--- src/rtl/fib_req_arbiter.sv ---
// fib_req_arbiter: round-robin sharing of one fibonacci engine among
// NUM_REQ requesters; every output is registered.
module fib_req_arbiter #(
  parameter int NUM_REQ = 4,
  parameter int IDX_W   = 5,
  parameter int RES_W   = 20
) (
  input  logic                     clk,
  input  logic                     rst_n,
  input  logic [NUM_REQ-1:0]       req_valid,
  input  logic [NUM_REQ*IDX_W-1:0] req_idx,
  output logic [NUM_REQ-1:0]       req_ack,
  output logic [NUM_REQ-1:0]       rsp_valid,
  output logic [RES_W-1:0]         rsp_f,
  output logic                     busy,
  input  logic                     eng_ready,
  output logic                     eng_start,
  output logic [IDX_W-1:0]         eng_i,
  input  logic                     eng_done,
  input  logic [RES_W-1:0]         eng_f
);

  localparam int PTR_W = $clog2(NUM_REQ);

  typedef enum logic [1:0] {
    IDLE,
    START,
    WAIT,
    RESP
  } state_t;

  state_t           state_q;
  state_t           state_d;
  logic [PTR_W-1:0] last_q;
  logic [PTR_W-1:0] owner_q;
  logic [PTR_W-1:0] win;
  logic [PTR_W-1:0] cand;
  logic [PTR_W:0]   sum;
  logic             found;

  // Scan last+1, last+2, ... modulo NUM_REQ; first pending wins.
  always_comb begin
    found = 1'b0;
    win   = '0;
    sum   = '0;
    cand  = '0;
    for (int off = 1; off <= NUM_REQ; off++) begin
      sum = {1'b0, last_q} + (PTR_W+1)'(off);
      if (sum >= (PTR_W+1)'(NUM_REQ))
        sum = sum - (PTR_W+1)'(NUM_REQ);
      cand = sum[PTR_W-1:0];
      if (!found && req_valid[cand]) begin
        found = 1'b1;
        win   = cand;
      end
    end
  end

  always_comb begin
    state_d = state_q;
    unique case (state_q)
      IDLE:  if (found && eng_ready) state_d = START;
      START: state_d = eng_done ? RESP : WAIT;
      WAIT:  if (eng_done) state_d = RESP;
      RESP:  state_d = IDLE;
      default: state_d = IDLE;
    endcase
  end

  always_ff @(posedge clk or negedge rst_n) begin
    if (!rst_n) begin
      state_q   <= IDLE;
      last_q    <= PTR_W'(NUM_REQ-1);
      owner_q   <= '0;
      req_ack   <= '0;
      rsp_valid <= '0;
      rsp_f     <= '0;
      busy      <= 1'b0;
      eng_start <= 1'b0;
      eng_i     <= '0;
    end else begin
      state_q   <= state_d;
      busy      <= (state_d != IDLE);
      req_ack   <= '0;
      eng_start <= 1'b0;
      rsp_valid <= '0;
      if (state_q == IDLE && state_d == START) begin
        owner_q   <= win;
        last_q    <= win;
        req_ack   <= NUM_REQ'(1) << win;
        eng_start <= 1'b1;
        eng_i     <= IDX_W'(req_idx >> (int'(win) * IDX_W));
      end
      // Result is captured on the same edge that enters RESP.
      if (state_d == RESP) begin
        rsp_valid <= NUM_REQ'(1) << owner_q;
        rsp_f     <= eng_f;
      end
    end
  end

endmodule

--- config.mk ---
export PLATFORM = asap7
export DESIGN_NAME = fib_req_arbiter
export DESIGN_NICKNAME = d
export VERILOG_FILES = /design/src/rtl/fib_req_arbiter.sv
export SDC_FILE = /design/constraint.sdc
export NUM_CORES = 1
export LEC_CHECK = 0
export ABC_AREA = 1
export BUFFER_PORTS_ARGS = -buffer_cell BUFx2_ASAP7_75t_R
export CORE_AREA = 1 1 6.8 12.6
export CORNER = TC
export DETAILED_ROUTE_END_ITERATION = 12
export DIE_AREA = 0 0 7.8 13.6
export PLACE_DENSITY = 0.95
export SYNTH_ARGS = -nofsm -noshare
export SYNTH_HDL_FRONTEND = slang
export SYNTH_SLANG_ARGS = --single-unit
--- constraint.sdc ---
# times in ps, capacitances in fF
create_clock -name clk -period 870 [get_ports clk]
set_input_delay 87 -clock clk [delete_from_list [all_inputs] [get_ports clk]]
set_output_delay 87 -clock clk [all_outputs]
set_load 2 [all_outputs]
==> flow_results.org, run 1 <==
** Die
- The die is 7.800 um wide.
- The floorplan step defined a die boundary enclosing 106.1 um2.
- Standard-cell row count :: 42
- Core box area :: 64.91 um2
- During I/O placement, the number of pins put on the boundary was 83.
- The floorplan step set the die height to 13.60 um.
- Starting utilization of the core area :: 55.93%

** Placed design
- Gpl congestion :: 0.5689
- Detail Placement HPWL :: 597.3 um
- Placement Setup Slack :: 449.5 ps
- Area after detailed placement :: 44.89 um2
- Count of buffers inserted at the top-level ports :: 82

** Clocking
- Number of buffers on the longest clock path :: 2
- Total setup buffers inserted after CTS :: 0
- Clock-pin slew was measured on the worst setup and hold paths at 24 ps.
- Counting every sink on the clock net gives 41.
- Clock tree root buffer cell :: BUFx4_ASAP7_75t_R
- Cts bufs inserted :: 5
- The number of hold buffers added after CTS was 0.
- H-tree depth :: 2
- TritonCTS built the clock tree.
- Once the clock tree was built, the resizer swapped 0 gates to a different size.
- Clock latency of the later-clocked register in the worst-skew pair :: 56 ps

** Power
- Sequential Power Share :: 28.1%
- The clock network accounts for 9.0% of the total power.
- In this run the power spent charging and discharging nets is 177.0 uW.
- Internal power comes to 191.8 uW.
- Of the total power, combinational logic draws 62.9%.
- Sum of internal, switching and leakage power :: 368.8 uW
- Largest vdd supply drop :: 4272 uV
- Fraction of power spent switching nets :: 47.99%
- In this run the power density over the cells is 8074 nW/um2.
- In this run the static leakage power is 28.01 nW.

** Synthesis
- Sequential area share after synthesis :: 42.81%
- Synthesis produced a netlist whose cell count is 274.
- Dominant cell type by area after synthesis :: DFFASRHQNx1_ASAP7_75t_R
- In the synthesized netlist the dominant register cell turns out to be DFFASRHQNx1_ASAP7_75t_R.
- Yosys cell types :: 25
- In this run the biggest area consumer among cell types represents 42.81% of the synthesized area.
- Counting flops and latches in the post-synthesis netlist gives 41.
- For this run, the number of Yosys warnings is 1.
- Cell area after technology mapping :: 36.30 um2
- Average footprint of a synthesized cell :: 0.1325 um2
- Leading cell types by total area after synthesis :: DFFASRHQNx1_ASAP7_75t_R 43%, NAND2x1_ASAP7_75t_R 8.4%, AO21x1_ASAP7_75t_R 7.5%, AOI21x1_ASAP7_75t_R 7.1%, AND3x1_ASAP7_75t_R 6.5%
- Post-synth ARST share :: 100.0%

** Layout
- Proportion of layout cells with a drive suffix above 1 :: 27.95%
- Final net count :: 438
- After filler insertion, the fill cell instance count of the layout stands at 357.
- Count of inserted antenna diode cells :: 0
- Leading cell type in the layout, fill and taps excluded :: BUFx2_ASAP7_75t_R
- The library cells used most frequently in the layout, excluding fill and tap cells, are 82 x BUFx2_ASAP7_75t_R, 51 x INVx1_ASAP7_75t_R, 41 x DFFASRHQNx1_ASAP7_75t_R, 41 x TIEHIx1_ASAP7_75t_R, 35 x NAND2x1_ASAP7_75t_R.
- In the final layout, flip-flops and latches occupy 15.54 um2.
- Footprint of the multi-input gates :: 16.66 um2
- Syn-to-layout area delta :: 25.82%
- Final design instance area without fill :: 45.68 um2

** Setup path
- Data on the critical path is required at its endpoint by 922 ps.
- Startpoint Class :: flip-flop
- Of all nets on the critical path, the largest fanout is 17.
- Among cell families on the critical path, the largest total delay comes from simple AND/OR/NAND/NOR gates.
- Element type at the critical path end :: flip-flop
- Data on the critical path arrives at its endpoint at 478 ps.
- Last element of the critical path :: eng_i[3]$_DFFE_PN0P_
- In this design, the stage delay of the slowest critical-path cell is 133 ps.
- Worst Setup Path Type :: reg -> reg
- The number of cells on the worst reg-to-reg path is 9.
- The critical path runs through a total of 9 cells.
- Slowest library cell on the worst path :: DFFASRHQNx1_ASAP7_75t_R
- Across all register-to-register paths, the minimum setup slack is 443 ps.
- Together, buffers and inverters on the worst path number 0.
- Ordered cell list for the critical path :: NAND2x1, OAI21x1, NOR2x1, NAND2x1, AND2x2, NAND3x1, NOR2x1, AOI21x1, NAND2x2
- The critical path starts at last_q[0]$_DFFE_PN1P_.
- The worst register-to-register path begins at last_q[0]$_DFFE_PN1P_.
- Endpoint of the worst register-to-register path :: eng_i[3]$_DFFE_PN0P_

** Global route
- All-layer global routing usage :: 8.766%
- The first global-routing pass estimated 1.167 mm of wire.
- Pin count of the biggest net entering global routing :: 42
- Summed over all layers, the global routing overflow is 0.
- Via count of the first global-routing pass :: 2725

** STA
- The count of final max-slew check failures came to 0.
- Shortest clock period the worst path allows after layout :: 426.6 ps
- The hold violation count in the final report was 0.
- Least-Margin Pin Slew :: 199.5 ps
- Of the available clock period, the critical path in the final layout requires 49.03%.
- Sum of negative setup slack :: 0 ps
- Setup repair after global routing missed its margin :: false
- Derived from the worst setup path, the maximum achievable clock frequency is 2344 MHz.
- In the post-route analysis, the smallest setup slack over all paths is 443.4 ps.
- Headroom to the max-slew limit came out at 37.67%.
- Finish-stage setup viols :: 0
- Between clock sinks in the finished design, the worst skew comes to 3.359 ps.

** Hold path
- The path class of the tightest hold or removal check is in -> async.

** Route
- After detailed routing, the number of remaining DRC violations is 0.
- Final WL :: 724 um
- Number of optimization iterations in the first detailed-route pass :: 4
- Remaining antenna violation count after routing :: 0
- Drt initial violations :: 54
- Dividing the detail-routed wire length by the instance count gives 1.527 um.
- Via Count :: 2604
- Via count normalized by instance count :: 5.494

** Job
- Reported max-cap violation count :: 0

** Status
- The run finished with clean final reports.
==> worst min path at each step <==
stage | to | depth (start not counted) | from | slack, ps
floorplan | last_q[0]$_DFFE_PN1P_ | 0 | rst_n | 60
global placement | rsp_valid[0]$_DFF_PN0_ | 1 | owner_q[1]$_DFFE_PN0P_ | 67
detailed placement | rsp_valid[1]$_DFF_PN0_ | 1 | owner_q[1]$_DFFE_PN0P_ | 69
CTS | rsp_f[15]$_DFFE_PN0P_ | 3 | eng_f[15] | 59
global route | rsp_f[15]$_DFFE_PN0P_ | 3 | eng_f[15] | 58
finish | rsp_f[9]$_DFFE_PN0P_ | 1 | rst_n | 58
==> cell usage after synthesis (3+ instances only) <==
master,count
AND3x1_ASAP7_75t_R,27
AO21x1_ASAP7_75t_R,31
AOI21x1_ASAP7_75t_R,22
BUFx2_ASAP7_75t_R,7
BUFx6f_ASAP7_75t_R,3
DFFASRHQNx1_ASAP7_75t_R,41
INVx1_ASAP7_75t_R,51
NAND2x1_ASAP7_75t_R,35
NAND2x2_ASAP7_75t_R,5
NAND3x1_ASAP7_75t_R,7
NOR2x1_ASAP7_75t_R,20
OAI21x1_ASAP7_75t_R,5
==> cells by family after synthesis <==
family	count (synthesis)	share of synthesized area, %
AND/OR/NAND/NOR	100	27.35
buffers and inverters	67	11.16
AO/OA/AOI/OAI	63	17.67
flip-flops	41	42.81
XOR/XNOR	2	0.8835
other	1	0.1205
==> flip-flops by register name, summed over array words and instances (netlist names) <==
signal,count
busy,1
eng_i,5
eng_start,1
last_q,2
owner_q,2
req_ack,4
rsp_f,20
rsp_valid,4
state_q,2
==> worst register-to-register path, stage by stage, from the launching register on <==
cell and delay (ps):
DFFASRHQNx1_ASAP7_75t_R 133, NAND2x1_ASAP7_75t_R 51, OAI21x1_ASAP7_75t_R 29, NOR2x1_ASAP7_75t_R 31, NAND2x1_ASAP7_75t_R 18, AND2x2_ASAP7_75t_R 49
NAND3x1_ASAP7_75t_R 59, NOR2x1_ASAP7_75t_R 23, AOI21x1_ASAP7_75t_R 21, NAND2x2_ASAP7_75t_R 10
==> per-layer routing <==
metal  global-route usage [%]  routed length (um)
M2                      14.62                 191
M3                      20.16                 399
M4                      2.655                  69
M5                      4.965                  63
M6                          0                   0
M7                          0                   0
==> power by group through the flow <==
stage	clock network, mW	logic (mW)	registers, mW
after floorplan	0	0.209	0.0995
after global placement	0	0.228	0.105
after detailed placement	0	0.232	0.106
after CTS	0.0336	0.233	0.104
after global routing	0.0353	0.243	0.105
final	0.0331	0.232	0.104
==> final cells by class <==
type	count	share of cell area, %
clock buffer	6	1.564
clock inverter	1	0.1596
inverter	54	5.394
multi-input combinational	165	36.48
sequential	41	34.02
tap	84	5.362
tie	41	3.926
timing repair buffer	82	13.09
==> stage by stage <==
| step | util [%] | std cells | hold slack (ps) |
|---|---|---|---|
| floorplan | - | 314 | 60.33 |
| global placement | 69.16 | 467 | 67.11 |
| detailed placement | 69.16 | 467 | 68.58 |
| CTS | 70.37 | 474 | 59.24 |
| global route | 70.37 | 474 | 58.29 |
| finish | 70.37 | 474 | 58.35 |
Power figures use the tool's default switching activity.
==> inputs of run 2 (changes only) <==
--- a/config.mk
+++ b/config.mk
@@ -7,11 +7,11 @@
 export LEC_CHECK = 0
 export ABC_AREA = 1
 export BUFFER_PORTS_ARGS = -buffer_cell BUFx2_ASAP7_75t_R
-export CORE_AREA = 1 1 6.8 12.6
+export CORE_AREA = 1 1 7 13.1
 export CORNER = TC
 export DETAILED_ROUTE_END_ITERATION = 12
-export DIE_AREA = 0 0 7.8 13.6
-export PLACE_DENSITY = 0.95
+export DIE_AREA = 0 0 8 14.1
+export PLACE_DENSITY = 0.92
 export SYNTH_ARGS = -nofsm -noshare
 export SYNTH_HDL_FRONTEND = slang
 export SYNTH_SLANG_ARGS = --single-unit
==> constraint.sdc (replaced) <==
# times in ps, capacitances in fF
create_clock -name clk -period 410 [get_ports clk]
set_input_delay 41 -clock clk [delete_from_list [all_inputs] [get_ports clk]]
set_output_delay 41 -clock clk [all_outputs]
set_load 2 [all_outputs]
==> flow_results.org, run 2 (synthesized netlist as in run 1, its figures left out) <==
** Clocking
- The total clock buffers created by CTS is 5 (unchanged).
- The number of H-tree branching levels was 2 (unchanged).
- The total of cells resized after clock tree synthesis was 0 (unchanged).
- Total setup buffers inserted after CTS :: 0 (unchanged)
- The clock insertion delay at the later pin of the skew report is 57 ps (about the same).
- TritonCTS built the clock tree.
- Number of buffers on the longest clock path :: 2 (unchanged)
- The clock transition at the registers of the reported paths is 27 ps (+3 ps).
- Number of buffers inserted by hold repair at cts :: 0 (unchanged)
- Clock tree root buffer cell :: BUFx4_ASAP7_75t_R
- Total clock sinks :: 41 (unchanged)

** Die
- The number of placement rows was 44 (+4.8%).
- Top-Level Pins :: 83 (unchanged)
- The effective utilization at floorplan was 51.45% (-4.5 points).
- Y dimension of the die :: 14.10 um (+3.7%)
- The area of the core is 70.57 um2 (+8.7%).
- The die area came to 112.8 um2 (+6.3%).
- Die span in x :: 8 um (+2.6%)

** Setup path
- The highest net fanout along the worst path came to 15 (-2).
- Start of the worst register-to-register path :: last_q[0]$_DFFE_PN1P_
- Count of cells along the worst register-to-register path :: 12 (+3)
- The endpoint arrival time on the critical path came to 398 ps (-81 ps).
- Worst Setup Path Type :: reg -> reg
- The endpoint identified for the worst register-to-register timing path is eng_i[1]$_DFFE_PN0P_.
- The required time at the worst-slack endpoint came to 449 ps (-473 ps).
- Startpoint Class :: flip-flop
- The worst setup path is captured at a flip-flop.
- Internal reg-to-reg setup slack :: 51 ps (-392 ps)

** Power
- Leakage :: 28.04 nW (+0.10%)
- Total power per unit cell area :: 16930 nW/um2 (+110%)
- Largest vdd supply drop :: 3921 uV (-8.2%)

** Global route
- All-layer global routing usage :: 7.449% (-1.3 points)
- The via count of the first global-routing pass is 2538 (-6.9%).
- The wire length of the first global-routing pass was 1.116 mm (-4.4%).
- Overflow left after global routing :: 0 (unchanged)
- The largest net degree at the start of global routing came to 42 (unchanged).

** Layout
- In the layout the commonest cells are 82 x BUFx2_ASAP7_75t_R, 51 x INVx1_ASAP7_75t_R, 41 x DFFASRHQNx1_ASAP7_75t_R, 41 x TIEHIx1_ASAP7_75t_R, 35 x NAND2x1_ASAP7_75t_R.
- Relative to the synthesized area, the layout overhead comes to 26.35%.
- Register with the most flip-flops :: rsp_f
- The number of antenna diodes is 0 (unchanged).
- Flip-flop count of the largest register, all copies and words added :: 20 (unchanged)
- The share of cells above drive strength 1 came to 28.32% (+0.37 points).
- The cell area after layout is 45.87 um2 (+0.42%).
- The library cell used most frequently in the layout, excluding fill and tap cells, is BUFx2_ASAP7_75t_R.
- The largest registers in the layout are rsp_f: 20 flops, eng_i: 5 flops.
- Number of filler cells placed in the layout :: 373 (+4.5%)
- The number of nets in the layout is 439 (+0.23%).

** STA
- The final cycle utilization of the critical path is 87.51% (+38 points).
- Sum of negative setup slack :: 0 ps (unchanged)
- Least-Margin Pin Slew :: 177.2 ps (-22.28 ps)
- Setup repair after global routing missed its margin :: false
- The remaining max-slew budget at the tightest pin was 44.63% (+7.0 points).
- Final Slew Violations :: 0 (unchanged)
- The number of failing setup endpoints in the final timing report was 0 (unchanged).
- Clock tree skew after final layout :: 4.263 ps (+0.9036 ps)
- The hold violation count in the final report came to 0 (unchanged).
- Maximum clock rate :: 2787 MHz (+19%)
- The time the worst path needs with I/O delays and setup was 358.8 ps (-67.82 ps).

** Status
- Status :: finished, final reports clean

** Route
- Remaining antenna violation count after routing :: 0 (unchanged)
- The post-detailed-route via-to-cell ratio came to 5.390 (-1.9%).
- The remaining routing DRC violations came to 0 (unchanged).
- Drt wl/cell :: 1.352 um (-11%)
- Via Count :: 2587 (-0.65%)
- The wire length reported by the detailed router was 649 um (-10%).
- Number of optimization iterations in the first detailed-route pass :: 2 (-2)
- Drt initial violations :: 75 (+39%)

** Placed design
- The instance area at placement is 45.10 um2 (+0.45%).
- The detailed placement HPWL is 511 um (-14%).
- The total of buffers placed on input and output ports came to 82 (unchanged).
- Gpl congestion :: 0.5214 (-8.3%)

** Hold path
- The path class of the tightest hold or removal check is in -> async.

** Job
- The count of maximum capacitance violations was 0 (unchanged).
## run 2: changes by cell type in the layout (fill, tap and decap cells not counted)
cell | previous run | this run
INVx6_ASAP7_75t_R | 1 | 2
BUFx3_ASAP7_75t_R | 0 | 1
BUFx10_ASAP7_75t_R | 1 | 0
INVx3_ASAP7_75t_R | 1 | 2
## run 2: worst max-delay path, stage by stage (launching register included)
cell,delay (ps)
DFFASRHQNx1_ASAP7_75t_R,59
BUFx3_ASAP7_75t_R,42
INVx6_ASAP7_75t_R,25
NAND2x2_ASAP7_75t_R,13
AOI21x1_ASAP7_75t_R,17
INVx1_ASAP7_75t_R,17
NAND2x1_ASAP7_75t_R,28
AOI21x1_ASAP7_75t_R,23
NAND2x1_ASAP7_75t_R,50
AOI21x1_ASAP7_75t_R,20
NOR2x1_ASAP7_75t_R,15
AOI21x1_ASAP7_75t_R,12
NAND2x1_ASAP7_75t_R,12
## run 2: worst max-delay path by stage
| stage | from | depth (start not counted) | slack [ps] | endpoint |
|---|---|---|---|---|
| floorplan | last_q[0]$_DFFE_PN1P_ | 12 | 98 | eng_i[3]$_DFFE_PN0P_ |
| global placement | last_q[0]$_DFFE_PN1P_ | 11 | 59 | eng_i[3]$_DFFE_PN0P_ |
| detailed placement | last_q[0]$_DFFE_PN1P_ | 12 | 53 | eng_i[2]$_DFFE_PN0P_ |
| CTS | last_q[0]$_DFFE_PN1P_ | 12 | 53 | eng_i[2]$_DFFE_PN0P_ |
| global route | last_q[0]$_DFFE_PN1P_ | 12 | 36 | eng_i[2]$_DFFE_PN0P_ |
| finish | last_q[0]$_DFFE_PN1P_ | 12 | 51 | eng_i[1]$_DFFE_PN0P_ |
## run 2: power by group
group	switching [mW]	total [mW]	leakage [nW]	internal [mW]
clock	0.0419	0.0678	0.904	0.0259
sequential	0.0224	0.209	6.82	0.187
combinational	0.313	0.499	20.3	0.187
total	0.377	0.777	28.0	0.399
## run 2: area by class of cell
type,count,area (um2),share of cell area [%]
Tie cell,41,1.793,3.910
Inverter,54,2.464,5.372
Sequential cell,41,15.54,33.88
Tap cell,88,2.566,5.594
Multi-Input combinational cell,165,16.66,36.33
Timing Repair Buffer,83,6.065,13.22
Clock buffer,5,0.5103,1.113
Clock inverter,3,0.2624,0.5722
## run 2: routing by layer
metal / routed length, um / global-route usage [%] / up-vias
M7: 0 / 0 / -
M6: 0 / 0 / 0
M5: 18 / 1.843 / 0
M4: 87 / 3.780 / 28
M3: 290 / 13.77 / 172
M2: 254 / 17.30 / 1343
M1: - / - / 1044
## run 2: through the flow
step	instances	setup WS, ps	hold WS [ps]	power, mW	utilization (%)
after floorplan	314	97.51	14.33	0.6555	-
after global placement	472	59.26	67.67	0.7080	63.91
after detailed placement	472	53.20	69.07	0.7130	63.91
after CTS	480	52.85	12.08	0.7797	65.00
after global routing	480	35.87	10.27	0.8107	65.00
final	480	51.23	12.26	0.7767	65.00
==> inputs of run 3 (changes only) <==
==> constraint.sdc (replaced) <==
# times in ps, capacitances in fF
create_clock -name clk -period 400 [get_ports clk]
set_input_delay 40 -clock clk [delete_from_list [all_inputs] [get_ports clk]]
set_output_delay 40 -clock clk [all_outputs]
set_load 2 [all_outputs]
==> flow_results.org, run 3 (synthesized netlist as in run 1, its figures left out) <==
** Status
- Status :: finished, final reports clean

** Power
- Total power per unit cell area :: 17380 nW/um2 (+2.7%)
- Sum of internal, switching and leakage power :: 798.4 uW (+2.8%)
- Leakage :: 28.12 nW (+0.27%)
- The largest voltage drop on the vdd net is 4444 uV (+13%).

** Placed design
- Detail Placement HPWL :: 522.1 um (+2.2%)
- The total of buffers placed on input and output ports is 82 (unchanged).
- The routability congestion estimate from global placement is 0.5225 (+0.21%).

** Setup path
- Startpoint Class :: flip-flop
- The reg-to-reg setup timing slack was 36 ps (-15 ps).
- Count of cell instances traversed by the critical path :: 11 (-1)
- The endpoint identified for the worst register-to-register timing path is eng_i[3]$_DFFE_PN0P_.
- The critical path is of the reg -> reg type.
- Slowest library cell on the worst path :: DFFASRHQNx1_ASAP7_75t_R
- Grouping stages by cell kind, the critical path spends the most delay in simple AND/OR/NAND/NOR gates.
- In this run the critical register-to-register path is launched from last_q[0]$_DFFE_PN1P_.
- The highest net fanout along the worst path came to 15 (unchanged).
- Traced cell by cell, the critical path runs through BUFx3, INVx6, NAND2x2, AOI21x1, INVx1, NAND2x1, AOI21x1, NAND2x1, AO21x1, NAND3x2, NAND2x2.
- WP buf/inv :: 3 (unchanged)
- The maximum cell stage delay along the critical path came to 58 ps (about the same).
- Crit path launch :: last_q[0]$_DFFE_PN1P_
- Element type at the critical path end :: flip-flop
- Worst path required time :: 438 ps (-10 ps)
- Crit path DAT :: 403 ps (+5 ps)
- Count of cells along the worst register-to-register path :: 11 (-1)

** Hold path
- Hold/Removal Path Class :: in -> reg
- The worst hold path was traced through 3 stages.
- The worst hold path begins at eng_f[18].
- The path with the worst hold slack has its endpoint at rsp_f[18]$_DFFE_PN0P_.

** Die
- The number of placement rows came to 44 (unchanged).
- Starting utilization of the core area :: 51.45% (unchanged)
- Y dimension of the die :: 14.10 um (unchanged)
- The die area was 112.8 um2 (unchanged).
- The total I/O pin count was 83 (unchanged).
- The area of the core is 70.57 um2 (unchanged).
- The width of the die came to 8 um (unchanged).

** Route
- Number of remaining DRC errors :: 0 (unchanged)
- Final WL :: 658 um (+1.4%)
- Via count normalized by instance count :: 5.371 (-0.35%)
- Via Count :: 2578 (-0.35%)
- Drt wl/cell :: 1.371 um (+1.4%)
- The violation count after the first detailed-routing iteration is 78 (+4.0%).
- The iteration count of the initial detailed-routing pass came to 2 (unchanged).
- Remaining antenna violation count after routing :: 0 (unchanged)

** Clocking
- Clock latency of the later-clocked register in the worst-skew pair :: 55 ps (-3 ps)
- Post-cts resize count :: 0 (unchanged)
- Cts bufs inserted :: 5 (unchanged)
- The quantity of hold-fixing buffers added after cts was 0 (unchanged).
- Number of buffers on the longest clock path :: 2 (unchanged)
- H-tree depth :: 2 (unchanged)
- The number of buffers inserted to repair setup after CTS was 0 (unchanged).
- Clock tree from TritonCTS :: built
- The clock transition at the registers of the reported paths is 23 ps (-4 ps).
- The number of clock sinks is 41 (unchanged).
- Clock tree synthesis selected as its root buffer the cell BUFx4_ASAP7_75t_R.

** Layout
- Leading cell type in the layout, fill and taps excluded :: BUFx2_ASAP7_75t_R
- Flip-flop count of the largest register, all copies and words added :: 20 (unchanged)
- The number of nets in the layout came to 439 (unchanged).
- Register with the most flip-flops :: rsp_f
- Number of filler cells placed in the layout :: 383 (+2.7%)
- The multi-input gate area in the final layout came to 16.66 um2 (unchanged).
- The area of all sequential standard cells came to 15.54 um2 (unchanged).
- Syn-to-layout area delta :: 26.51%
- Count of inserted antenna diode cells :: 0 (unchanged)
- The largest registers in the layout are rsp_f: 20 flops, eng_i: 5 flops.
- In the layout the commonest cells are 83 x BUFx2_ASAP7_75t_R, 51 x INVx1_ASAP7_75t_R, 41 x DFFASRHQNx1_ASAP7_75t_R, 41 x TIEHIx1_ASAP7_75t_R, 35 x NAND2x1_ASAP7_75t_R.
- Proportion of layout cells with a drive suffix above 1 :: 28.32% (unchanged)

** STA
- Sum of negative setup slack :: 0 ps (unchanged)
- Final Slew Violations :: 0 (unchanged)
- The number of failing setup endpoints in the final timing report was 0 (unchanged).
- The time the worst path needs with I/O delays and setup is 364.2 ps (+5.380 ps).
- Setup repair after global routing left no endpoint under its margin.
- Clock tree skew after final layout :: 2.897 ps (-1.366 ps)
- Least-Margin Pin Slew :: 175.1 ps (-2.123 ps)
- The final cycle utilization of the critical path is 91.04% (+3.5 points).
- The highest attainable clock frequency came to 2746 MHz (-1.5%).
- The remaining max-slew budget at the tightest pin was 45.29% (+0.66 points).
- The hold violation count in the final report was 0 (unchanged).

** Global route
- All-layer global routing usage :: 7.470% (+0.021 points)
- The wire length of the first global-routing pass was 1.112 mm (-0.36%).
- The via count of the first global-routing pass came to 2526 (-0.47%).
- Pin count of the biggest net entering global routing :: 42 (unchanged)
- Overflow left after global routing :: 0 (unchanged)

** Job
- Reported max-cap violation count :: 0 (unchanged)
run 3: worst max-delay path by stage:
| stage | to |
|---|---|
| after floorplan | eng_i[3]$_DFFE_PN0P_ |
| after global routing | eng_i[3]$_DFFE_PN0P_ |
| final | eng_i[3]$_DFFE_PN0P_ |
| after detailed placement | eng_i[4]$_DFFE_PN0P_ |
| after CTS | eng_i[3]$_DFFE_PN0P_ |
| after global placement | eng_i[3]$_DFFE_PN0P_ |
run 3: layout make-up:
class | count | area share (%)
clock buffers | 7 | 1.651
clock inverters | 1 | 0.1587
inverters | 54 | 5.365
multi-input cells | 165 | 36.29
flip-flops and latches | 41 | 33.84
well taps | 88 | 5.587
tie cells | 41 | 3.905
repair buffers | 83 | 13.21
run 3: stage by stage:
stage	worst slack (ps)	cell area [um2]	instances	utilization, %	hold slack (ps)
detailed placement	40.73	45.10	472	63.91	68.89
CTS	39.36	45.93	480	65.08	14.04
global route	21.86	45.93	480	65.08	12.21
finish	35.85	45.93	480	65.08	14.07
floorplan	87.51	38.05	314	-	13.33
global placement	49.13	45.10	472	63.91	67.14
run 3: per-layer routing:
metal | track usage (%) | vias to the layer above | wire (um)
M6 | 0 | 0 | 0
M5 | 1.467 | 0 | 16
M4 | 4.068 | 26 | 89
M1 | - | 1044 | -
M2 | 16.83 | 1332 | 243
M3 | 14.33 | 176 | 308
M7 | 0 | - | 0
run 3: power by group:
group | total [mW] | leakage (nW) | internal (mW) | switching (mW)
Sequential | 0.215 | 6.82 | 0.192 | 0.0228
Combinational | 0.513 | 20.3 | 0.191 | 0.321
Clock | 0.0711 | 0.981 | 0.0344 | 0.0367
Total | 0.798 | 28.1 | 0.417 | 0.381
run 3: tightest hold or removal path: cells and delay by family:
family | cells | cell delay, ps
AO/OA/AOI/OAI | 1 | 17
AND/OR/NAND/NOR | 1 | 14
buffers and inverters | 1 | 15
